File: src/rtl/demux_pkg.sv
// demux_pkg: shared types and widths for the two-channel demux capture block.
package demux_pkg;

    localparam int DATA_W = 4;
    localparam int CNT_W  = 4;

    typedef enum logic {
        WAIT_X = 1'b0,
        WAIT_Y = 1'b1
    } state_t;

endpackage

File: src/rtl/sync_edge.sv
// sync_edge: two-flop synchronizer followed by a rising-edge detector on the synchronized level.
module sync_edge (
    input  logic CLOCK_50,
    input  logic resetn,
    input  logic async_in,
    output logic pulse_out
);

    logic s1, s2, s3;

    always_ff @(posedge CLOCK_50 or negedge resetn) begin
        if (!resetn) begin
            s1 <= 1'b0;
            s2 <= 1'b0;
            s3 <= 1'b0;
        end else begin
            s1 <= async_in;
            s2 <= s1;
            s3 <= s2;
        end
    end

    assign pulse_out = s2 & ~s3;

endmodule

File: src/rtl/demux2_capture.sv
// demux2_capture: captures an X-then-Y word pair from a strobed multiplexed bus,
// flagging out-of-order tags and counting completed pairs.
module demux2_capture
    import demux_pkg::*;
#(
    parameter int W = DATA_W
) (
    input  logic             CLOCK_50,
    input  logic             resetn,
    input  logic [W-1:0]     M_in,
    input  logic             s_in,
    input  logic             strobe_in,
    input  logic             clr,
    output logic [W-1:0]     X_out,
    output logic [W-1:0]     Y_out,
    output logic             pair_valid,
    output logic             seq_err,
    output logic [CNT_W-1:0] pair_cnt,
    output logic             state_o
);

    state_t           state, state_nx;
    logic             ev, take_x, take_y, bad;
    logic [W-1:0]     x_nx, y_nx;
    logic             pv_nx, err_nx;
    logic [CNT_W-1:0] cnt_nx;

    sync_edge u_sync (
        .CLOCK_50  (CLOCK_50),
        .resetn    (resetn),
        .async_in  (strobe_in),
        .pulse_out (ev)
    );

    // An X tag always (re)loads X_out; a tag that disagrees with the awaited channel is an error.
    assign take_x = ev & ~s_in;
    assign take_y = ev & s_in & (state == WAIT_Y);
    assign bad    = ev & (s_in ^ (state == WAIT_Y));

    always_comb begin
        state_nx = take_x ? WAIT_Y : take_y ? WAIT_X : state;
        x_nx     = take_x ? M_in : X_out;
        y_nx     = take_y ? M_in : Y_out;
        pv_nx    = take_y;
        err_nx   = bad | (seq_err & ~clr);
        cnt_nx   = (clr ? '0 : pair_cnt) + (take_y ? CNT_W'(1) : CNT_W'(0));
    end

    always_ff @(posedge CLOCK_50 or negedge resetn) begin
        if (!resetn) begin
            state      <= WAIT_X;
            X_out      <= '0;
            Y_out      <= '0;
            pair_valid <= 1'b0;
            seq_err    <= 1'b0;
            pair_cnt   <= '0;
        end else begin
            state      <= state_nx;
            X_out      <= x_nx;
            Y_out      <= y_nx;
            pair_valid <= pv_nx;
            seq_err    <= err_nx;
            pair_cnt   <= cnt_nx;
        end
    end

    assign state_o = state;

endmodule

File: config.mk
export PLATFORM = asap7
export DESIGN_NAME = demux2_capture
export DESIGN_NICKNAME = d
export VERILOG_FILES = /design/src/rtl/demux_pkg.sv /design/src/rtl/sync_edge.sv /design/src/rtl/demux2_capture.sv
export SDC_FILE = /design/constraint.sdc
export NUM_CORES = 1
export LEC_CHECK = 0
export BUFFER_PORTS_ARGS = -buffer_cell BUFx2_ASAP7_75t_R
export CAP_MARGIN = 30
export CORE_AREA = 1 1 5.9 6.1
export CORNER = TC
export DETAILED_ROUTE_END_ITERATION = 12
export DIE_AREA = 0 0 6.9 7.1
export GPL_TIMING_DRIVEN = 0
export MAX_ROUTING_LAYER = M5
export PLACE_DENSITY = 0.75
export SETUP_SLACK_MARGIN = 5.0
export SYNTH_ARGS = -nofsm -noshare
export SYNTH_HDL_FRONTEND = slang
export SYNTH_SLANG_ARGS = --single-unit
export TNS_END_PERCENT = 5
File: constraint.sdc
# times in ps, capacitances in fF
create_clock -name CLOCK_50 -period 280 [get_ports CLOCK_50]
set_clock_uncertainty 10 [all_clocks]
set_input_delay 56 -clock CLOCK_50 [delete_from_list [all_inputs] [get_ports CLOCK_50]]
set_output_delay 56 -clock CLOCK_50 [all_outputs]
set_load 3 [all_outputs]
Word level (Yosys, flattened, before mapping)
Index checks and enable logic that the tools add are counted.
- bits in registers: 18
- logic and storage cells: 26
- output and inout port bits: 15
- input port bits: 9
- reductions and logical operators: 1
- bitwise gates (word level): 11
- multiplexer cells: 4
- add/subtract/negate cells: 1
- operator list (kind ; number):
    AND 1 bit ; 6
    adder 4 x 1 -> 4 bit ; 1
    two-way mux 4 bit ; 1
    two-way mux 1 bit ; 3
    inverter 1 bit ; 3
    nonzero test 2 bit ; 1
    bitwise OR 1 bit ; 1
    bitwise XOR 1 bit ; 1

Longest topological paths before layout
Gate-level depths: netlist (run 1).
- depth after elaboration: 6
- gate-level depth with buffers: 5
- mapped depth without buffers: 4

By module
From an unflattened synthesis (run 1), not the netlist that was laid out.
- cell total of the unflattened synthesis: 79
- area total of the unflattened synthesis: 11.941 um^2
- by module, submodules not included (module ; area an instance (um^2) ; seq. area each (um^2) ; times used ; cells each):
    demux2_capture ; 10.483 ; 5.686 ; 1 ; 72
    sync_edge ; 1.458 ; 1.137 ; 1 ; 7

Least setup slack after synthesis (run 1)
OpenSTA, ideal clock, no wires.
- path type: flip-flop to flip-flop
- start: register pair_cnt[0]
- end: register pair_cnt[3]
- cell stages (with the launch flop): 5
- required time: 250.3 ps
- library setup time: 19.7 ps
- data arrival time: 202.7 ps
- path slack: 47.6 ps
- path buffers: 0
- period minus slack after synthesis: 232.4 ps
- path through: DFFASRHQNx1 -> OR2x2 -> OR5x1 -> OAI21x1 -> AND3x2
- word-level cells in the longest chain between the ends: 2
- RTL lines (what ; RTL line ; source):
    from (decl) ; demux2_capture.sv:18 ; output logic [CNT_W-1:0] pair_cnt,
    from (signal assigned) ; demux2_capture.sv:63 ; pair_cnt <= cnt_nx;
    two-way mux 4 bit ; demux2_capture.sv:46 ; cnt_nx = (clr ? '0 : pair_cnt) + (take_y ? CNT_W'(1) : CNT_W'(0));
    adder 4 x 1 -> 4 bit ; demux2_capture.sv:46 ;
    net cnt_nx[3] ; demux2_capture.sv:26 ; logic [CNT_W-1:0] cnt_nx;
The timed path passes the listed nets, and every way through them passes these cells.
A chain may end at the register's enable or synchronous reset.

Worst setup path in the final report (run 1)
- start: register u_sync.s3
- end: register pair_cnt[1]
- word-level cells in the longest chain between the ends: 6
- RTL lines (what ; RTL line ; source):
    from (decl) ; sync_edge.sv:9 ; logic s1, s2, s3;
    from (signal assigned) ; sync_edge.sv:15 ; s3 <= 1'b0;
    from (signal assigned) ; sync_edge.sv:19 ; s3 <= s2;
    inverter 1 bit ; sync_edge.sv:23 ; assign pulse_out = s2 & ~s3;
    AND 1 bit ; sync_edge.sv:23 ;
    AND 1 bit (2 in a row) ; demux2_capture.sv:37 ; assign take_y = ev & s_in & (state == WAIT_Y);
    two-way mux 1 bit ; demux2_capture.sv:46 ;
    adder 4 x 1 -> 4 bit ; demux2_capture.sv:46 ;
    net cnt_nx[1] ; demux2_capture.sv:26 ;
The timed path passes the listed nets, and every way through them passes these cells.

==> results of run 1 <==
==> power by group through the flow <==
stage           Clock, W  Combinational (W)  Sequential, W
4_1_cts        0.0000327          0.0000465      0.0000727
5_1_grt        0.0000348          0.0000485      0.0000730
2_1_floorplan          0          0.0000309      0.0000740
3_3_place_gp           0          0.0000457      0.0000743
6_report       0.0000322          0.0000460      0.0000727
3_5_place_dp           0          0.0000461      0.0000745
==> per-layer routing <==
layer / share of wire, % / GRT usage (%)
M7: 0 / -
M6: 0 / -
M3: 46 / 9.45
M4: 7.1 / 1.75
M2: 43 / 11.3
M5: 2.7 / 2.11
==> stage by stage <==
step | utilization (%) | instances | area, µm² | setup slack, ps
detailed placement | 62.7 | 151 | 14.8 | 38.9
global route | 64.0 | 155 | 15.1 | 31.8
floorplan | - | 92 | 12.1 | 47.6
global placement | 62.7 | 151 | 14.8 | 40.1
CTS | 64.0 | 155 | 15.1 | 36.6
finish | 64.0 | 155 | 15.1 | 36.4
==> cells by family after synthesis <==
kind of cell / after synthesis
buffers and inverters: 22
DFF: 18
and+or+nand+nor: 19
xor gates and xnor gates: 3
AOI/OAI and AO/OA: 12
other: 1
==> worst register-to-register path, stage delays in order (launching register included) <==
cell and delay (ps):
DFFASRHQNx1 81, INVx1 26, OR4x1 40, BUFx3 27
OAI21x1 15, AND3x2 29
==> cells in the final DEF (no fill, tap or decap), types with 3 or more instances in the layout <==
| cell type | Yosys | routed |
|---|---|---|
| BUFx2 | 0 | 27 |
| INVx1 | 20 | 20 |
| DFFASRHQNx1 | 18 | 18 |
| TIEHIx1 | 1 | 18 |
| AO21x1 | 8 | 8 |
| AND2x2 | 5 | 5 |
| AND4x1 | 4 | 4 |
| OR3x1 | 3 | 3 |
==> cell type report <==
cell class	count	share of cell area [%]
inverter	21	6.27
multi-input combinational	34	22.8
buffer	1	0.579
timing repair buffer	24	11.6
tap	36	6.95
tie	18	5.21
clock buffer	3	1.45
sequential	18	45.2
==> registers in the layout, summed over array words and instances, names as in the netlist <==
| register | count |
|---|---|
| X_out | 4 |
| Y_out | 4 |
| pair_cnt | 4 |
| pair_valid | 1 |
| seq_err | 1 |
| state_o | 1 |
| u_sync.s1 | 1 |
| u_sync.s2 | 1 |
| u_sync.s3 | 1 |
==> worst paths after layout <==
path,cells after the start,slack [ps],end
setup / recovery,5,36,pair_cnt[1]
hold / removal,1,5,pair_valid
setup reg to reg,5,36,pair_cnt[1]
hold reg to reg,1,36,u_sync.s2
max in group asynchronous,1,232,X_out[0]
min in group CLOCK_50,2,17,u_sync.s1
==> results_dict.tcl, run 1 <==
set metrics [dict create \
    status "finished clean" \
    cp_top_family "flip-flops" \
    grtUsageTotal_pct 6.51 \
    drv_slew 0 \
    coreArea_um2 23.6 \
    wl_m2_um 78 \
    drive_gt1_share_pct 34.5 \
    hpwl_um 153 \
    synth.top_cells.by_count "INVx1, DFFASRHQNx1, AO21x1" \
    die_h_um 7.10 \
    wl_m3_um 84 \
    synthAdderAreaFrac_pct 0 \
    dieArea_um2 49.0 \
    drc_errors 0 \
    cts-root-buf "BUFx2" \
    synth_compound_area_share_pct 10.2 \
    r2r-start "u_sync.s3" \
    n_fill_cell 134 \
    rows 18 \
    critPathMaxFanout 7 \
    die_w_um 6.90 \
    startpoint_type "flop" \
    cts_resized 0 \
    wl_m4_um 13 \
    grt_max_degree 19 \
    vias 754 \
    drtPass1Iterations 2 \
    crit_type "flop to flop" \
    yosys.area.top_type "DFFASRHQNx1" \
    clkTransAtPathRegs_ps 29 \
    drt_iter0_drc 4 \
    synthSimpleGateAreaFrac_pct 15.8 \
    cts_sinks 18 \
    synth_cell_type_count 19 \
    tns_ps 0 \
    start_util_pct 48.0 \
    power.total_w 0.000151 \
    async_flop_share_pct 100 \
    rsz0062_at_grt "false" \
    multiInputGateArea_um2 3.44 \
    tightestPinTransition_ps 77.0 \
    path_cells "INVx1 > OR4x1 > BUFx3 > OAI21x1 > AND3x2" \
    slew_headroom_pct 76.0 \
    synth_cells 75 \
    vias_per_cell 4.86 \
    post-cts-setup-buffer-count 0 \
    clkPwrFrac_pct 21.3 \
    synth-seq-cells 18 \
    setup-violations-final 0 \
    wire_per_inst_um 1.17 \
    crit_start "u_sync.s3" \
    hold_viol 0 \
    seq_power_share_pct 48.2 \
    ios 24 \
    gp_congestion 0.541 \
    cts_tree "done" \
    cts_hold_buf 1 \
    worstPathArrival_ps 261 \
    worstPathRequired_ps 297 \
    yosysWarnings 1 \
    port_buffers 23 \
    fmax_mhz 4100 \
    ir_worst_vdd_v 0.00409 \
    slowest_delay_ps 81 \
    clockBufferDepth 2 \
    ys.flop_type "DFFASRHQNx1" \
    layout.nets 130 \
    drt-total-wl_um 182 \
    grt_pass1_vias 748 \
    synth_area_per_cell_um2 0.151 \
    synth_comb_area_leader "simple AND/OR/NAND/NOR gates" \
    grt-ovfl-total 0 \
    switchingPower_w 0.0000501 \
    timing.hold.ws_ps 5.19 \
    cp_num_buf_inv 2 \
    finalCritPeriodShare_pct 87.0 \
    grt_pass1_wl_um 313 \
    synth-xor-area-share_pct 4.37 \
    power_frac_comb_pct 30.5 \
    cts_buffers 3 \
    crit_path_end_kind "flop" \
    seq_area_um2 6.82 \
    yosysMostFrequentCell "INVx1" \
    area_delta_synth_final_pct 33.2 \
    synth_top_area_share_pct 60.2 \
    slowest_stage "DFFASRHQNx1" \
    power.leakage_nw 9.45 \
    sw_frac_of_total_pct 33.2 \
    htreeDepth 1 \
    insertion_delay_ps 43 \
    drv_cap 0 \
    netlist_area_um2 11.3 \
    synth.area.top_cells "DFFASRHQNx1, INVx1, AO21x1, AND2x2, AND4x1" \
    seq_area_frac_synth_pct 60.2 \
    ant_nets 0 \
    period_minus_slack_ps 244 \
    num_antenna_cells 0 \
    internal-power_w 0.000101 \
    hp-class "primary input to asynchronous set/reset pin" \
    powerDensity_mw_per_mm2 9990 \
]
(Power assumes the default switching activity.)
==> run 2: changes to the inputs <==
Settings changed: CTS_BUF_LIST set to BUFx8_ASAP7_75t_R BUFx16f_ASAP7_75t_R.
Clock period 280 ps to 270 ps, I/O delays scaled along.
==> run 2 against run 1 <==
Against the previous run:
- combinational power up 3%
- die area unchanged
- critical path depth down 1
- maximum frequency up 0.84%
- critical path type unchanged
- register-to-register slack worse by 8 ps
- worst setup slack worse by 8.0 ps
- utilization up 0.99 points
- wire length up 1.1%
- cell count down 0.65%
- hold slack worse by 3.3 ps
- sequential power up 4.5%
==> results_dict.tcl, run 2 (synthesized netlist as in run 1, its figures left out) <==
set metrics [dict create \
    internal-power_w 0.000131 \
    coreArea_um2 23.6 \
    crit_path_end_kind "flop" \
    drv_slew 0 \
    worstHoldStart "strobe_in" \
    layout.nets 129 \
    setup-violations-final 0 \
    power.total_w 0.000184 \
    final_cell_mix "BUFx2, INVx1, DFFASRHQNx1, TIEHIx1, AO21x1" \
    grt_max_degree 19 \
    switchingPower_w 0.0000532 \
    powerDensity_mw_per_mm2 12000 \
    dp_slack_ps 28.9 \
    drive_gt1_share_pct 33.9 \
    clkPwrFrac_pct 33.0 \
    grtUsageTotal_pct 6.72 \
    worstPathRequired_ps 287 \
    worstPathArrival_ps 259 \
    drc_errors 0 \
    drt-total-wl_um 184 \
    cts_resized 0 \
    hpwl_um 153 \
    wire_per_inst_um 1.19 \
    cp_top_family "simple AND/OR/NAND/NOR gates" \
    grt_pass1_vias 752 \
    worstReg2RegEnd "pair_cnt[3]" \
    ant_nets 0 \
    finalCritPeriodShare_pct 89.5 \
    r2r_setup_slack_ps 28 \
    fin_ws_ps 28.4 \
    cp_num_buf_inv 0 \
    n_fill_cell 134 \
    rows 18 \
    min_path_cells 1 \
    die_w_um 6.90 \
    min_to "u_sync.s1" \
    path_cells "OR2x2 > OR5x1 > OAI21x1 > AND3x2" \
    num_antenna_cells 0 \
    power.leakage_nw 9.89 \
    start_util_pct 48.0 \
    tightestPinTransition_ps 76.8 \
    grt-ovfl-total 0 \
    cts_sinks 18 \
    rsz0062_at_grt "false" \
    fmax_mhz 4140 \
    ios 24 \
    slowest_delay_ps 73 \
    clkTransAtPathRegs_ps 13 \
    crit_type "flop to flop" \
    gp_congestion 0.541 \
    cts-root-buf "BUFx8" \
    cts_tree "done" \
    critPathMaxFanout 4 \
    period_minus_slack_ps 242 \
    vias 767 \
    post-cts-setup-buffer-count 0 \
    hp-class "primary input to flop" \
    drv_cap 0 \
    dieArea_um2 49.0 \
    tns_ps 0 \
    reg2reg_depth 4 \
    vias_per_cell 4.98 \
    sw_frac_of_total_pct 28.9 \
    reg_top3 "X_out x4, Y_out x4, pair_cnt x4" \
    hold_viol 0 \
    area_delta_synth_final_pct 35.2 \
    seq_power_share_pct 41.2 \
    ir_worst_vdd_v 0.00550 \
    startpoint_type "flop" \
    htreeDepth 1 \
    power_frac_comb_pct 25.7 \
    insertion_delay_ps 43 \
    cts_hold_buf 0 \
    drt_iter0_drc 7 \
    status "finished clean" \
    port_buffers 23 \
    slew_headroom_pct 76.0 \
    cts_buffers 3 \
    grt_pass1_wl_um 316 \
    drtPass1Iterations 2 \
    clockBufferDepth 2 \
    slowest_stage "DFFASRHQNx1" \
    r2r-start "pair_cnt[0]" \
    final_common_cell "BUFx2" \
    die_h_um 7.10 \
]
run 2: changes by cell type in the layout (fill, tap and decap cells not counted), sizes merged:
cell and delta:
BUF -1
run 2: power by group through the flow:
stage | clock [W] | combinational [W] | sequential (W)
global placement | 0 | 0.0000474 | 0.0000771
global route | 0.0000643 | 0.0000500 | 0.0000764
finish | 0.0000609 | 0.0000474 | 0.0000760
floorplan | 0 | 0.0000321 | 0.0000767
detailed placement | 0 | 0.0000478 | 0.0000773
CTS | 0.0000617 | 0.0000479 | 0.0000761
run 2: layout make-up:
cell class | instances | area, µm² | share of cell area [%]
timing repair buffer | 23 | 1.68 | 10.9
multi-input combinational | 34 | 3.44 | 22.4
sequential | 18 | 6.82 | 44.5
tap | 36 | 1.05 | 6.84
buffer | 1 | 0.0875 | 0.570
tie | 18 | 0.787 | 5.13
clock buffer | 3 | 0.525 | 3.42
inverter | 21 | 0.948 | 6.18
run 2: worst max path at each step:
stage / slack, ps / depth (start not counted) / endpoint / start
final: 28 / 4 / pair_cnt[3] / pair_cnt[0]
after global routing: 24 / 4 / pair_cnt[3] / pair_cnt[0]
after CTS: 28 / 4 / pair_cnt[3] / pair_cnt[0]
after detailed placement: 29 / 4 / pair_cnt[3] / pair_cnt[0]
after global placement: 30 / 4 / pair_cnt[3] / pair_cnt[0]
after floorplan: 38 / 4 / pair_cnt[3] / pair_cnt[0]
run 2: routing by layer:
| metal | global-route usage, % | wire, µm |
|---|---|---|
| M2 | 11.6 | 78 |
| M5 | 2.63 | 7 |
| M4 | 2.00 | 15 |
| M6 | - | 0 |
| M3 | 9.32 | 82 |
| M7 | - | 0 |
run 2: through the flow:
step / util [%] / hold slack (ps) / std cells / area (µm²)
CTS: 64.9 / 1.64 / 154 / 15.3
detailed placement: 62.7 / 37.5 / 151 / 14.8
finish: 64.9 / 1.91 / 154 / 15.3
global placement: 62.7 / 36.9 / 151 / 14.8
global route: 64.9 / 1.24 / 154 / 15.3
floorplan: - / 22.8 / 92 / 12.1
